<file path="src/rtl/max7219_chain_ctrl.sv">
// max7219_chain_ctrl: frame-buffered driver for a daisy chain of MAX7219 LED drivers,
// with built-in SPI serializer, power-up init sequence, refresh and intensity commands.
`default_nettype none

module max7219_chain_ctrl #(
    parameter int          NUM_DEV    = 1,
    parameter int          CLK_DIV    = 4,
    parameter logic [7:0]  DECODE     = 8'h00,
    parameter logic [2:0]  SCAN_LIMIT = 3'd7,
    localparam int         DW         = (NUM_DEV > 1) ? $clog2(NUM_DEV) : 1
) (
    input  logic          CLK,
    input  logic          rst,
    input  logic          wr_en,
    input  logic [DW-1:0] wr_dev,
    input  logic [2:0]    wr_digit,
    input  logic [7:0]    wr_data,
    input  logic          update,
    input  logic [3:0]    intensity,
    input  logic          set_int,
    output logic          busy,
    output logic          init_done,
    output logic          sck,
    output logic          dout,
    output logic          cs
);

    localparam int NB = 16 * NUM_DEV;
    localparam int BW = $clog2(NB);
    localparam int CW = $clog2(2 * CLK_DIV);
    localparam logic [BW-1:0] LAST_BIT = BW'(NB - 1);
    localparam logic [CW-1:0] CD_END   = CW'(CLK_DIV - 1);
    localparam logic [CW-1:0] GAP_END  = CW'(2 * CLK_DIV - 1);
    localparam logic [DW:0]   DEV_CNT  = (DW + 1)'(NUM_DEV);

    typedef enum logic [1:0] {T_INIT, T_IDLE, T_REFRESH, T_INTENS} top_t;
    typedef enum logic [2:0] {S_LOAD, S_LOW, S_HIGH, S_TAIL, S_GAP} ser_t;

    top_t                           top_q, top_d;
    ser_t                           ser_q, ser_d;
    logic [3:0]                     step_q, step_d;
    logic [CW-1:0]                  cnt_q, cnt_d;
    logic [BW-1:0]                  bit_q, bit_d;
    logic [NB-1:0]                  shift_q, shift_d;
    logic [NUM_DEV-1:0][7:0][7:0]   fb_q, fb_d;
    logic                           upd_pend_q, upd_pend_d;
    logic                           int_pend_q, int_pend_d;
    logic                           init_done_q, init_done_d;
    logic                           busy_q, busy_d;
    logic                           cs_q, cs_d;
    logic                           sck_q, sck_d;
    logic                           dout_q, dout_d;

    logic [NB-1:0] frame;
    logic [7:0]    cfg_addr, cfg_data;
    logic [2:0]    dig;
    logic          use_fb;
    logic          frame_done;

    // Frame contents: every device gets the same register address; device 0 sits in the LSBs
    // so it is shifted last and ends up in the device nearest dout.
    always_comb begin
        cfg_addr = 8'h00;
        cfg_data = 8'h00;
        dig      = step_q[2:0];
        use_fb   = 1'b0;
        frame    = '0;
        case (top_q)
            T_INIT: begin
                case (step_q)
                    4'd0:    begin cfg_addr = 8'h0C; cfg_data = 8'h00;                end
                    4'd1:    begin cfg_addr = 8'h0F; cfg_data = 8'h00;                end
                    4'd2:    begin cfg_addr = 8'h09; cfg_data = DECODE;               end
                    4'd3:    begin cfg_addr = 8'h0B; cfg_data = {5'b0, SCAN_LIMIT};   end
                    4'd4:    begin cfg_addr = 8'h0A; cfg_data = {4'h0, intensity};    end
                    4'd5:    begin cfg_addr = 8'h0C; cfg_data = 8'h01;                end
                    default: begin use_fb = 1'b1; dig = 3'(step_q - 4'd6);           end
                endcase
            end
            T_REFRESH: use_fb = 1'b1;
            T_INTENS:  begin cfg_addr = 8'h0A; cfg_data = {4'h0, intensity}; end
            default:   ;
        endcase
        for (int d = 0; d < NUM_DEV; d++) begin
            frame[16*d +: 16] = use_fb ? {{5'b0, dig} + 8'd1, fb_q[d][dig]} : {cfg_addr, cfg_data};
        end
    end

    always_comb begin
        top_d       = top_q;
        ser_d       = ser_q;
        step_d      = step_q;
        cnt_d       = cnt_q;
        bit_d       = bit_q;
        shift_d     = shift_q;
        fb_d        = fb_q;
        upd_pend_d  = upd_pend_q | update;
        int_pend_d  = int_pend_q | set_int;
        init_done_d = init_done_q;
        cs_d        = cs_q;
        sck_d       = sck_q;
        dout_d      = dout_q;
        frame_done  = 1'b0;

        if (wr_en && ({1'b0, wr_dev} < DEV_CNT)) begin
            fb_d[wr_dev][wr_digit] = wr_data;
        end

        if (top_q == T_IDLE) begin
            ser_d  = S_LOAD;
            step_d = 4'd0;
            if (update || upd_pend_q) begin
                top_d      = T_REFRESH;
                upd_pend_d = 1'b0;
            end else if (set_int || int_pend_q) begin
                top_d      = T_INTENS;
                int_pend_d = 1'b0;
            end
        end else begin
            case (ser_q)
                S_LOAD: begin
                    shift_d = {frame[NB-2:0], 1'b0};
                    dout_d  = frame[NB-1];
                    cs_d    = 1'b0;
                    sck_d   = 1'b0;
                    cnt_d   = '0;
                    bit_d   = '0;
                    ser_d   = S_LOW;
                end
                S_LOW: begin
                    if (cnt_q == CD_END) begin
                        cnt_d = '0;
                        sck_d = 1'b1;
                        ser_d = S_HIGH;
                    end else begin
                        cnt_d = cnt_q + 1'b1;
                    end
                end
                S_HIGH: begin
                    if (cnt_q == CD_END) begin
                        cnt_d = '0;
                        sck_d = 1'b0;
                        if (bit_q == LAST_BIT) begin
                            dout_d = 1'b0;
                            ser_d  = S_TAIL;
                        end else begin
                            bit_d   = bit_q + 1'b1;
                            dout_d  = shift_q[NB-1];
                            shift_d = {shift_q[NB-2:0], 1'b0};
                            ser_d   = S_LOW;
                        end
                    end else begin
                        cnt_d = cnt_q + 1'b1;
                    end
                end
                S_TAIL: begin
                    if (cnt_q == CD_END) begin
                        cnt_d = '0;
                        cs_d  = 1'b1;
                        ser_d = S_GAP;
                    end else begin
                        cnt_d = cnt_q + 1'b1;
                    end
                end
                S_GAP: begin
                    if (cnt_q == GAP_END) begin
                        cnt_d      = '0;
                        ser_d      = S_LOAD;
                        frame_done = 1'b1;
                    end else begin
                        cnt_d = cnt_q + 1'b1;
                    end
                end
                default: ser_d = S_LOAD;
            endcase

            if (frame_done) begin
                case (top_q)
                    T_INIT: begin
                        if (step_q == 4'd13) begin
                            top_d       = T_IDLE;
                            step_d      = 4'd0;
                            init_done_d = 1'b1;
                        end else begin
                            step_d = step_q + 4'd1;
                        end
                    end
                    T_REFRESH: begin
                        if (step_q == 4'd7) begin
                            top_d  = T_IDLE;
                            step_d = 4'd0;
                        end else begin
                            step_d = step_q + 4'd1;
                        end
                    end
                    default: top_d = T_IDLE;
                endcase
            end
        end

        busy_d = (top_d != T_IDLE) || upd_pend_d || int_pend_d;
    end

    always_ff @(posedge CLK) begin
        if (rst) begin
            top_q       <= T_INIT;
            ser_q       <= S_LOAD;
            step_q      <= 4'd0;
            cnt_q       <= '0;
            bit_q       <= '0;
            shift_q     <= '0;
            fb_q        <= '0;
            upd_pend_q  <= 1'b0;
            int_pend_q  <= 1'b0;
            init_done_q <= 1'b0;
            busy_q      <= 1'b1;
            cs_q        <= 1'b1;
            sck_q       <= 1'b0;
            dout_q      <= 1'b0;
        end else begin
            top_q       <= top_d;
            ser_q       <= ser_d;
            step_q      <= step_d;
            cnt_q       <= cnt_d;
            bit_q       <= bit_d;
            shift_q     <= shift_d;
            fb_q        <= fb_d;
            upd_pend_q  <= upd_pend_d;
            int_pend_q  <= int_pend_d;
            init_done_q <= init_done_d;
            busy_q      <= busy_d;
            cs_q        <= cs_d;
            sck_q       <= sck_d;
            dout_q      <= dout_d;
        end
    end

    assign busy      = busy_q;
    assign init_done = init_done_q;
    assign cs        = cs_q;
    assign sck       = sck_q;
    assign dout      = dout_q;

endmodule

`default_nettype wire

</file>
<file path="config.mk">
export PLATFORM = asap7
export DESIGN_NAME = max7219_chain_ctrl
export DESIGN_NICKNAME = d
export VERILOG_FILES = /design/src/rtl/max7219_chain_ctrl.sv
export SDC_FILE = /design/constraint.sdc
export NUM_CORES = 1
export LEC_CHECK = 0
export BUFFER_PORTS_ARGS = -buffer_cell BUFx2_ASAP7_75t_R
export CAP_MARGIN = 5
export CORE_UTILIZATION = 50
export CORNER = BC
export CTS_CLUSTER_SIZE = 8
export DETAILED_ROUTE_END_ITERATION = 8
export PLACE_DENSITY = 0.72
export SETUP_SLACK_MARGIN = 10.0
export SLEW_MARGIN = 5
export SYNTH_ARGS = -nofsm -noshare
export SYNTH_HDL_FRONTEND = slang
export SYNTH_SLANG_ARGS = --single-unit
</file>
<file path="constraint.sdc">
# times in ps, capacitances in fF
create_clock -name CLK -period 200 [get_ports CLK]
set_input_delay 40 -clock CLK [delete_from_list [all_inputs] [get_ports CLK]]
set_output_delay 40 -clock CLK [all_outputs]
set_load 3 [all_outputs]
</file>
==> flow_metrics.py, run 1 <==
metrics = {
    "logic_synthesis": {
        "synth_area_um2": 78.8,
        "synth.net_count": 622,
        "ys_warn_count": 1,
        "ys_ff_latch": 102,
        "synth_cell_types": 37,
        "syn-mean-instance-area_um2": 0.131,
        "synth_seq_area_share_pct": 37.7,
        "syn_inst": 601,
    },
    "run_status": {
        "status": "finished with violations",
        "violations": "setup timing",
    },
    "cells_and_area": {
        "fin_nets": 690,
        "area_growth_pct": 15.0,
        "drive_above_1_share_pct": 43.5,
        "diodes": 0,
        "layout_commonest_cell": "DFFHQNx1",
        "mostFrequentLayoutCells": "DFFHQNx1 (96), NAND2x1 (93), OA211x2 (82)",
        "final_util_pct": 58.3,
    },
    "floorplanning": {
        "ios": 26,
        "fp.coreArea_um2": 156,
        "die_height_um": 14.6,
        "dieWidth_um": 14.6,
        "start_util_pct": 50.7,
        "rows": 46,
        "die_area_um2": 212,
    },
    "critical_path": {
        "crit_arrival_ps": 243,
        "worstPathMaxFanout": 16,
        "worstSetupPathType": "reg -> reg",
        "required_ps": 237,
        "worstSetupEndpointType": "flop",
        "critPathLaunchType": "flop",
        "reg2reg_slack_ps": -6,
    },
    "power_and_ir_drop": {
        "power_leakage_nw": 66.5,
        "power_mw": 1.46,
        "ir_worst_vdd_mv": 5.29,
        "power.density_nw_per_um2": 16200,
    },
    "sta": {
        "drv_slew": 0,
        "setup_slack_ps": -5.91,
        "hold_viol_final": 0,
        "finalCritPeriodShare_pct": 103,
        "rsz0062_at_grt": "true",
        "min_period_ps": 206,
        "fin_hold_ws_ps": 13.4,
        "tightestPinTransition_ps": 66.1,
        "max_freq_mhz": 4860,
        "skew_ps": 4.42,
        "relSlewSlack_pct": 79.3,
        "setup_violations": 4,
    },
    "drt": {
        "drc": 0,
        "first_iter_violations": 164,
        "wire_per_inst_um": 2.07,
        "wl_um": 1590,
        "ant_nets": 0,
        "num_vias": 5832,
        "firstDrtPassIters": 4,
        "vias_per_cell": 7.61,
    },
    "cts": {
        "cts_buffer_depth": 2,
        "tritoncts": "done",
        "cts.sinks": 102,
        "clk_pin_slew_worst_paths_ps": 24,
        "root_buffer": "BUFx4",
        "clk_latency_ps": 51,
        "cts_buffers": 9,
        "htreeDepth": 3,
    },
    "placement": {
        "hpwl_um": 1130,
        "post-place-ws_ps": -4.60,
        "portBuffers": 25,
        "place_congestion": 0.594,
    },
    "global_routing": {
        "gr-total-overflow": 0,
        "first_global_vias": 5231,
        "grt_use_total_pct": 9.15,
        "grt_pass1_wl_um": 2530,
        "grt_start_max_net_pins": 39,
    },
    "flow_run": {
        "maxCapViolations": 0,
    },
    "hold_path": {
        "worst_hold_path_type": "in -> reg",
    },
}
-- cells in the mapped netlist, drive strengths merged --
cell type    n  area [um^2]
DFFHQN     102         29.7
BUF         49         3.86
AOI211       3        0.525
AO221        9         1.31
OA222        1        0.175
AO32         8        0.933
OAI21        4        0.467
MAJ          1        0.131
OA31         4        0.875
OA22         1        0.146
NAND2       97         8.60
AO33         1        0.146
AO22         5        0.656
OR2          7        0.612
NAND3        1        0.292
AOI221       2        0.408
OR4          7        0.714
AND2        22         1.98
XOR2         1        0.160
AND4         5        0.510
NOR2        15         1.31
NOR3         2        0.321
OA21        23         2.35
INV         28         1.22
OA211       82         9.56
OR3         26         2.27
XNOR2        4        0.642
AND3        32         2.80
AOI21       13         1.52
AO21        37         3.25
OAI22        9         1.31
-- metrics by stage --
stage / instance area (um^2) / cells / TNS [ps]
floorplan: 79.3 / 601 / -4.18
global placement: 86.2 / 736 / 0
detailed placement: 86.2 / 736 / -15.1
CTS: 89.2 / 756 / -16.3
global route: 90.7 / 766 / -56.5
finish: 90.7 / 766 / -18.0
-- repair_timing --
action	in CTS	in global routing
gates resized for setup	8	13
setup buffers	4	8
endpoints found under the setup margin	21	21
pin swaps	2	10
gates cloned	0	2
hold buffers	0	0
-- state kept, by name, indices dropped and copies added (netlist names), 2 cells and up --
name     cells
top_q        2
ser_q        3
fb_q        64
shift_q     15
step_q       4
cnt_q        3
bit_q        4
-- logic make-up (layout without fill, tap and decap cells) --
group,count (synthesis),in the layout,share of synthesized area [%]
AND/OR/NAND/NOR,214,214,24.6
AO/OA/AOI/OAI,202,202,30.0
flip-flops,102,102,37.7
buffers and inverters,77,150,6.46
XOR/XNOR,5,5,1.02
adder cells (fa/ha/maj),1,1,0.166
-- report_power, final --
part           leakage [nW]  switching [mW]  internal [mW]
Clock                  2.00           0.288          0.262
Combinational          47.6          0.0611         0.0563
Sequential             16.9          0.0127          0.784
Total                  66.5           0.362           1.10
-- cell type report --
class | count | area, um^2
clock buffer | 11 | 1.79
timing repair buffer | 106 | 9.87
inverter | 28 | 1.25
tap | 92 | 2.68
clock inverter | 5 | 0.714
sequential | 102 | 29.8
fill | 781 | 64.9
multi-input combinational | 422 | 44.5
-- critical path, cell delays in order, from the launching register on --
cell and delay [ps]:
DFFHQNx2 53, AND2x4 21, AO21x2 21, BUFx6f 17
AND3x1 16, OA211x2 21, OR4x1 28, AOI221x1 12
-- final timing paths --
check / from / to / depth (start not counted)
hold reg to reg: init_done$_SDFFE_PP0P_ / init_done$_SDFFE_PP0P_ / 1
setup reg to reg: top_q[1]$_SDFF_PP0_ / shift_q[3]$_SDFFE_PP0P_ / 7
hold / removal: set_int / int_pend_q$_SDFF_PP0_ / 3
setup / recovery: top_q[1]$_SDFF_PP0_ / shift_q[3]$_SDFFE_PP0P_ / 7
-- metal layers --
metal | vias to the layer above | track usage (%) | wire (um)
M5 | 0 | 2.39 | 26
M1 | 2299 | - | -
M6 | 0 | 0 | 0
M3 | 288 | 18.1 | 789
M4 | 18 | 1.62 | 119
M7 | - | 0 | 0
M2 | 3227 | 22.2 | 652
Power figures use the tool's default switching activity.
==> run 2, diff against run 1 <==
Settings changed: CORE_ASPECT_RATIO set to 1.75, HOLD_SLACK_MARGIN set to 5.0.
==> run 2 against run 1 <==
- the flow still finishes with violations (setup timing)
- via count rose by 0.79%
- register-to-register slack got worse by 6 ps
- worst hold slack got worse by 1.0 ps
- clock skew rose by 1.1 ps
- critical endpoint unchanged
- routed wire length rose by 7.1%
- non-clock buffer count rose by 1
- core utilization rose by 1.5 points
- fmax fell by 2.6%
- highest routed layer unchanged
- sequential power barely moved
- power rose by 3.3%
- sequential share of layout area fell by 0.86 points
- setup slack got worse by 5.5 ps
==> flow_metrics.py, run 2 (synthesis gave the netlist of run 1 again) <==
metrics = {
    "placement": {
        "placed_area_um2": 86.6,
        "post-place-ws_ps": -16.6,
        "dp_cells": 759,
        "portBuffers": 25,
        "place_congestion": 0.571,
        "hpwl_um": 1200,
    },
    "global_routing": {
        "grt_pass1_wl_um": 2730,
        "grt_use_total_pct": 9.75,
        "first_global_vias": 5573,
        "gr-total-overflow": 0,
        "grt_start_max_net_pins": 44,
    },
    "drt": {
        "wl_m3_um": 994,
        "wl_m2_um": 569,
        "firstDrtPassIters": 6,
        "first_iter_violations": 193,
        "ant_nets": 0,
        "wire_per_inst_um": 2.13,
        "drc": 0,
        "wl_um": 1700,
        "dr_wl_m4_um": 100,
        "vias_per_cell": 7.36,
        "num_vias": 5878,
    },
    "critical_path": {
        "endpoint": "shift_q[3]$_SDFFE_PP0P_",
        "r2r-end": "shift_q[3]$_SDFFE_PP0P_",
        "worstSetupStartpoint": "top_q[0]$_SDFF_PP0_",
        "r2r_start": "top_q[0]$_SDFF_PP0_",
        "worstSetupPathType": "reg -> reg",
        "worstPathMaxFanout": 8,
        "worstSetupEndpointType": "flop",
        "critPathLaunchType": "flop",
        "reg2reg_slack_ps": -11,
        "rr_worst_depth": 7,
        "crit_arrival_ps": 249,
        "required_ps": 238,
    },
    "cts": {
        "tritoncts": "done",
        "root_buffer": "BUFx4",
        "htreeDepth": 3,
        "clk_latency_ps": 52,
        "clk_pin_slew_worst_paths_ps": 28,
        "cts.sinks": 102,
        "cts_buffer_depth": 2,
        "cts_buffers": 9,
        "cts_hold_buffers": 0,
    },
    "run_status": {
        "violations": "setup timing",
        "status": "finished with violations",
    },
    "cells_and_area": {
        "biggestRegsByFlops": "fb_q (64), shift_q (15)",
        "mostFrequentLayoutCells": "DFFHQNx1 (96), NAND2x1 (94), OA211x2 (82)",
        "drive_above_1_share_pct": 43.9,
        "fin_nets": 693,
        "diodes": 0,
        "top_register": "fb_q",
        "finalNonFillerCells": 799,
        "largest_reg_flops": 64,
        "layout_commonest_cell": "DFFHQNx1",
        "area_growth_pct": 18.1,
        "design_area_um2": 93.1,
        "final_util_pct": 59.8,
    },
    "power_and_ir_drop": {
        "swShare_pct": 26.2,
        "power_frac_comb_pct": 7.7,
        "power_frac_clock_pct": 39.6,
        "power_leakage_nw": 68.6,
        "p_sw_mw": 0.397,
        "power_frac_seq_pct": 52.7,
        "power.density_nw_per_um2": 16300,
        "power_mw": 1.51,
        "ir_worst_vdd_mv": 6.89,
        "p_int_mw": 1.12,
    },
    "sta": {
        "fin_hold_ws_ps": 12.3,
        "setup_violations": 9,
        "finalSetupTns_ps": -77.4,
        "rsz0062_at_grt": "true",
        "max_freq_mhz": 4730,
        "skew_ps": 5.53,
        "tightestPinTransition_ps": 68.4,
        "finalCritPeriodShare_pct": 106,
        "relSlewSlack_pct": 78.6,
        "min_period_ps": 211,
        "drv_slew": 0,
        "hold_viol_final": 0,
        "setup_slack_ps": -11.5,
    },
    "floorplanning": {
        "die_height_um": 18.6,
        "start_util_pct": 50.6,
        "die_area_um2": 214,
        "ios": 26,
        "fp.coreArea_um2": 156,
        "dieWidth_um": 11.5,
        "rows": 61,
    },
    "hold_path": {
        "worst_hold_path_type": "in -> reg",
    },
    "flow_run": {
        "maxCapViolations": 0,
    },
}
==> run 2: final cells by class <==
cell class | instances | area [um^2]
inverter | 28 | 1.25
clock inverter | 5 | 1.33
sequential | 102 | 29.8
clock buffer | 11 | 1.79
fill | 788 | 62.6
tap | 122 | 3.56
multi-input combinational | 424 | 45.0
timing repair buffer | 107 | 10.3
==> run 2: worst min path at each step <==
stage / cells past startpoint / startpoint / slack (ps) / end
after global placement: 1 / init_done$_SDFFE_PP0P_ / 36 / init_done$_SDFFE_PP0P_
after CTS: 4 / update / 12 / upd_pend_q$_SDFF_PP0_
final: 3 / set_int / 12 / int_pend_q$_SDFF_PP0_
after detailed placement: 1 / init_done$_SDFFE_PP0P_ / 37 / init_done$_SDFFE_PP0P_
after floorplan: 1 / init_done$_SDFFE_PP0P_ / 35 / init_done$_SDFFE_PP0P_
after global routing: 4 / update / 11 / upd_pend_q$_SDFF_PP0_
==> run 2: power groups by stage <==
stage / combinational (mW) / sequential, mW / clock (mW)
after global placement: 0.110 / 0.828 / 0
after global routing: 0.122 / 0.799 / 0.621
after detailed placement: 0.111 / 0.828 / 0
after CTS: 0.114 / 0.797 / 0.600
after floorplan: 0.0829 / 0.827 / 0
final: 0.117 / 0.798 / 0.599
==> run 2: worst max-delay path, stage by stage, from the launching register on <==
cell and delay [ps]:
DFFHQNx2 53, AND2x4 22, AO21x2 27, BUFx6f 19, AND3x1 12, OA211x2 21
OR4x1 28, AOI221x1 12
==> run 2: metal layers <==
metal,vias to the layer above,global-route usage (%),part of all wire (%)
M7,-,0,0
M1,2307,-,-
M5,0,1.91,2.2
M2,3275,19.0,33
M4,27,1.50,5.9
M3,269,24.1,58
M6,0,0,0
==> run 2: what timing repair did <==
item / 4_1_cts / 5_1_grt
resized for setup: 19 / 8
setup endpoints to repair: 23 / 22
gates cloned: 5 / 0
setup buffers: 11 / 8
pin swaps: 22 / 9
==> run 3, diff against run 2 <==
Settings changed: PLACE_DENSITY 0.72 to 0.76.
==> run 3 against run 2 <==
- the flow still finishes with violations (setup timing)
- clock skew is 0.47 ps lower
- die area unchanged
- clock power down 6.3%
- combinational power about the same
- critical path type unchanged
- core utilization decreased by 0.82 points
- global-route usage decreased by 0.34 points
- highest routed layer unchanged
- register-to-register slack better by 2 ps
- clock-buffer cell count did not move
- critical path depth increased by 1
- sequential share of layout area is 0.42 points higher
==> flow_metrics.py, run 3 (synthesis gave the netlist of run 1 again) <==
metrics = {
    "power_and_ir_drop": {
        "power_frac_seq_pct": 54.1,
        "power_leakage_nw": 66.8,
        "p_int_mw": 1.08,
        "power.density_nw_per_um2": 16100,
        "swShare_pct": 26.4,
        "power_frac_comb_pct": 7.9,
        "ir_worst_vdd_mv": 5.83,
        "power_frac_clock_pct": 38.0,
        "p_sw_mw": 0.389,
    },
    "sta": {
        "fin_hold_ws_ps": 13.5,
        "skew_ps": 5.06,
        "max_freq_mhz": 4780,
        "setup_violations": 8,
        "rsz0062_at_grt": "true",
        "finalSetupTns_ps": -34.1,
        "tightestPinTransition_ps": 62.8,
        "min_period_ps": 209,
        "setup_slack_ps": -9.11,
        "finalCritPeriodShare_pct": 105,
        "hold_viol_final": 0,
        "relSlewSlack_pct": 80.4,
        "drv_slew": 0,
    },
    "global_routing": {
        "first_global_vias": 5419,
        "grt_start_max_net_pins": 45,
        "gr-total-overflow": 0,
        "grt_pass1_wl_um": 2620,
        "grt_use_total_pct": 9.41,
    },
    "cts": {
        "cts_buffer_depth": 2,
        "cts_hold_buffers": 0,
        "clk_latency_ps": 52,
        "cts.sinks": 102,
        "htreeDepth": 3,
        "tritoncts": "done",
        "root_buffer": "BUFx4",
        "cts_buffers": 9,
        "clk_pin_slew_worst_paths_ps": 26,
    },
    "floorplanning": {
        "dieWidth_um": 11.5,
        "die_height_um": 18.6,
        "start_util_pct": 50.6,
        "ios": 26,
        "rows": 61,
        "die_area_um2": 214,
        "fp.coreArea_um2": 156,
    },
    "placement": {
        "placed_area_um2": 87.1,
        "post-place-ws_ps": -5.12,
        "portBuffers": 25,
        "hpwl_um": 1210,
        "place_congestion": 0.577,
    },
    "critical_path": {
        "reg2reg_slack_ps": -9,
        "r2r-end": "shift_q[3]$_SDFFE_PP0P_",
        "path_cells": "NAND2x2, BUFx3, BUFx3, NAND2x1, AO221x1, AO22x2, OR4x1, AOI221x1",
        "path_delay_family": "flip-flops",
        "critical-path-max-stage-delay_ps": 56,
        "required_ps": 239,
        "worstSetupEndpointType": "flop",
        "critPathBufInv": 2,
        "worstSetupPathType": "reg -> reg",
        "critPathLaunchType": "flop",
        "worstPathMaxFanout": 5,
        "crit_arrival_ps": 248,
        "crit_top_cell": "BUFx3",
        "cp_slowest_cell": "DFFHQNx2",
        "r2r_start": "step_q[2]$_SDFFE_PP0P_",
        "rr_worst_depth": 8,
    },
    "cells_and_area": {
        "area_growth_pct": 16.5,
        "design_area_um2": 91.8,
        "top_register": "fb_q",
        "drive_above_1_share_pct": 43.6,
        "fillers": 761,
        "mostFrequentLayoutCells": "DFFHQNx1 (98), NAND2x1 (92), OA211x2 (82)",
        "diodes": 0,
        "final_util_pct": 59.0,
        "biggestRegsByFlops": "fb_q (64), shift_q (15)",
        "layout_commonest_cell": "DFFHQNx1",
        "fin_nets": 691,
        "largest_reg_flops": 64,
    },
    "hold_path": {
        "holdPathEnd": "upd_pend_q$_SDFF_PP0_",
        "min-delay-start": "update",
        "worst_hold_path_type": "in -> reg",
        "hold_path_depth": 4,
    },
    "drt": {
        "num_vias": 5856,
        "drc": 0,
        "vias_per_cell": 7.35,
        "ant_nets": 0,
        "wl_um": 1640,
        "firstDrtPassIters": 4,
        "first_iter_violations": 187,
        "wire_per_inst_um": 2.05,
    },
    "flow_run": {
        "maxCapViolations": 0,
    },
    "run_status": {
        "violations": "setup timing",
        "status": "finished with violations",
    },
}
==> run 3: worst max path at each step <==
stage,end,start,cells past startpoint
after floorplan,shift_q[4]$_SDFFE_PP0P_,step_q[3]$_SDFFE_PP0P_,8
after global placement,busy$_SDFF_PP1_,top_q[1]$_SDFF_PP0_,7
after detailed placement,shift_q[3]$_SDFFE_PP0P_,top_q[0]$_SDFF_PP0_,6
after CTS,shift_q[8]$_SDFFE_PP0P_,top_q[1]$_SDFF_PP0_,7
after global routing,shift_q[3]$_SDFFE_PP0P_,top_q[1]$_SDFF_PP0_,7
final,shift_q[3]$_SDFFE_PP0P_,step_q[2]$_SDFFE_PP0P_,8
==> run 3: stage by stage <==
step / std cells / power [mW]
2_1_floorplan: 601 / 0.910
3_3_place_gp: 764 / 0.940
3_5_place_dp: 764 / 0.941
4_1_cts: 790 / 1.48
5_1_grt: 797 / 1.50
6_report: 797 / 1.47
==> run 3: layout make-up <==
class	instances	area [um^2]	area share, %
Multi-Input combinational cell	423	44.6	48.6
Inverter	28	1.28	1.40
Timing Repair Buffer	106	9.86	10.7
Clock buffer	11	1.59	1.73
Clock inverter	5	1.09	1.19
Sequential cell	102	29.8	32.5
Tap cell	122	3.56	3.88
==> run 3: worst reg2reg max path, stage by stage (launching register included) <==
cell and delay, ps:
DFFHQNx2 56, NAND2x2 18, BUFx3 17, BUFx3 12
NAND2x1 9, AO221x1 23, AO22x2 20, OR4x1 28
AOI221x1 14
==> run 3: layer usage <==
| layer | global-route usage, % | up-vias | part of all wire, % | wire [um] |
|---|---|---|---|---|
| M7 | 0 | - | 0 | 0 |
| M6 | 0 | 0 | 0 | 0 |
| M5 | 2.78 | 0 | 2.8 | 45 |
| M4 | 1.55 | 39 | 5.6 | 91 |
| M3 | 22.8 | 268 | 58 | 946 |
| M2 | 18.0 | 3245 | 34 | 551 |
| M1 | - | 2304 | - | - |
==> run 3: power by group through the flow <==
stage          Combinational [mW]  Clock [mW]  Sequential, mW
6_report                    0.116       0.561           0.797
5_1_grt                     0.121       0.582           0.798
4_1_cts                     0.113       0.565           0.797
3_5_place_dp                0.113           0           0.828
3_3_place_gp                0.111           0           0.828
2_1_floorplan              0.0829           0           0.827
==> run 3: repair_timing <==
| item | CTS | global route |
|---|---|---|
| hold endpoints to repair | 0 | 0 |
| endpoints found under the setup margin | 22 | 24 |
| cloned | 3 | 0 |
| setup buffers | 7 | 7 |
| resized for setup | 16 | 2 |
| pin swaps | 16 | 12 |
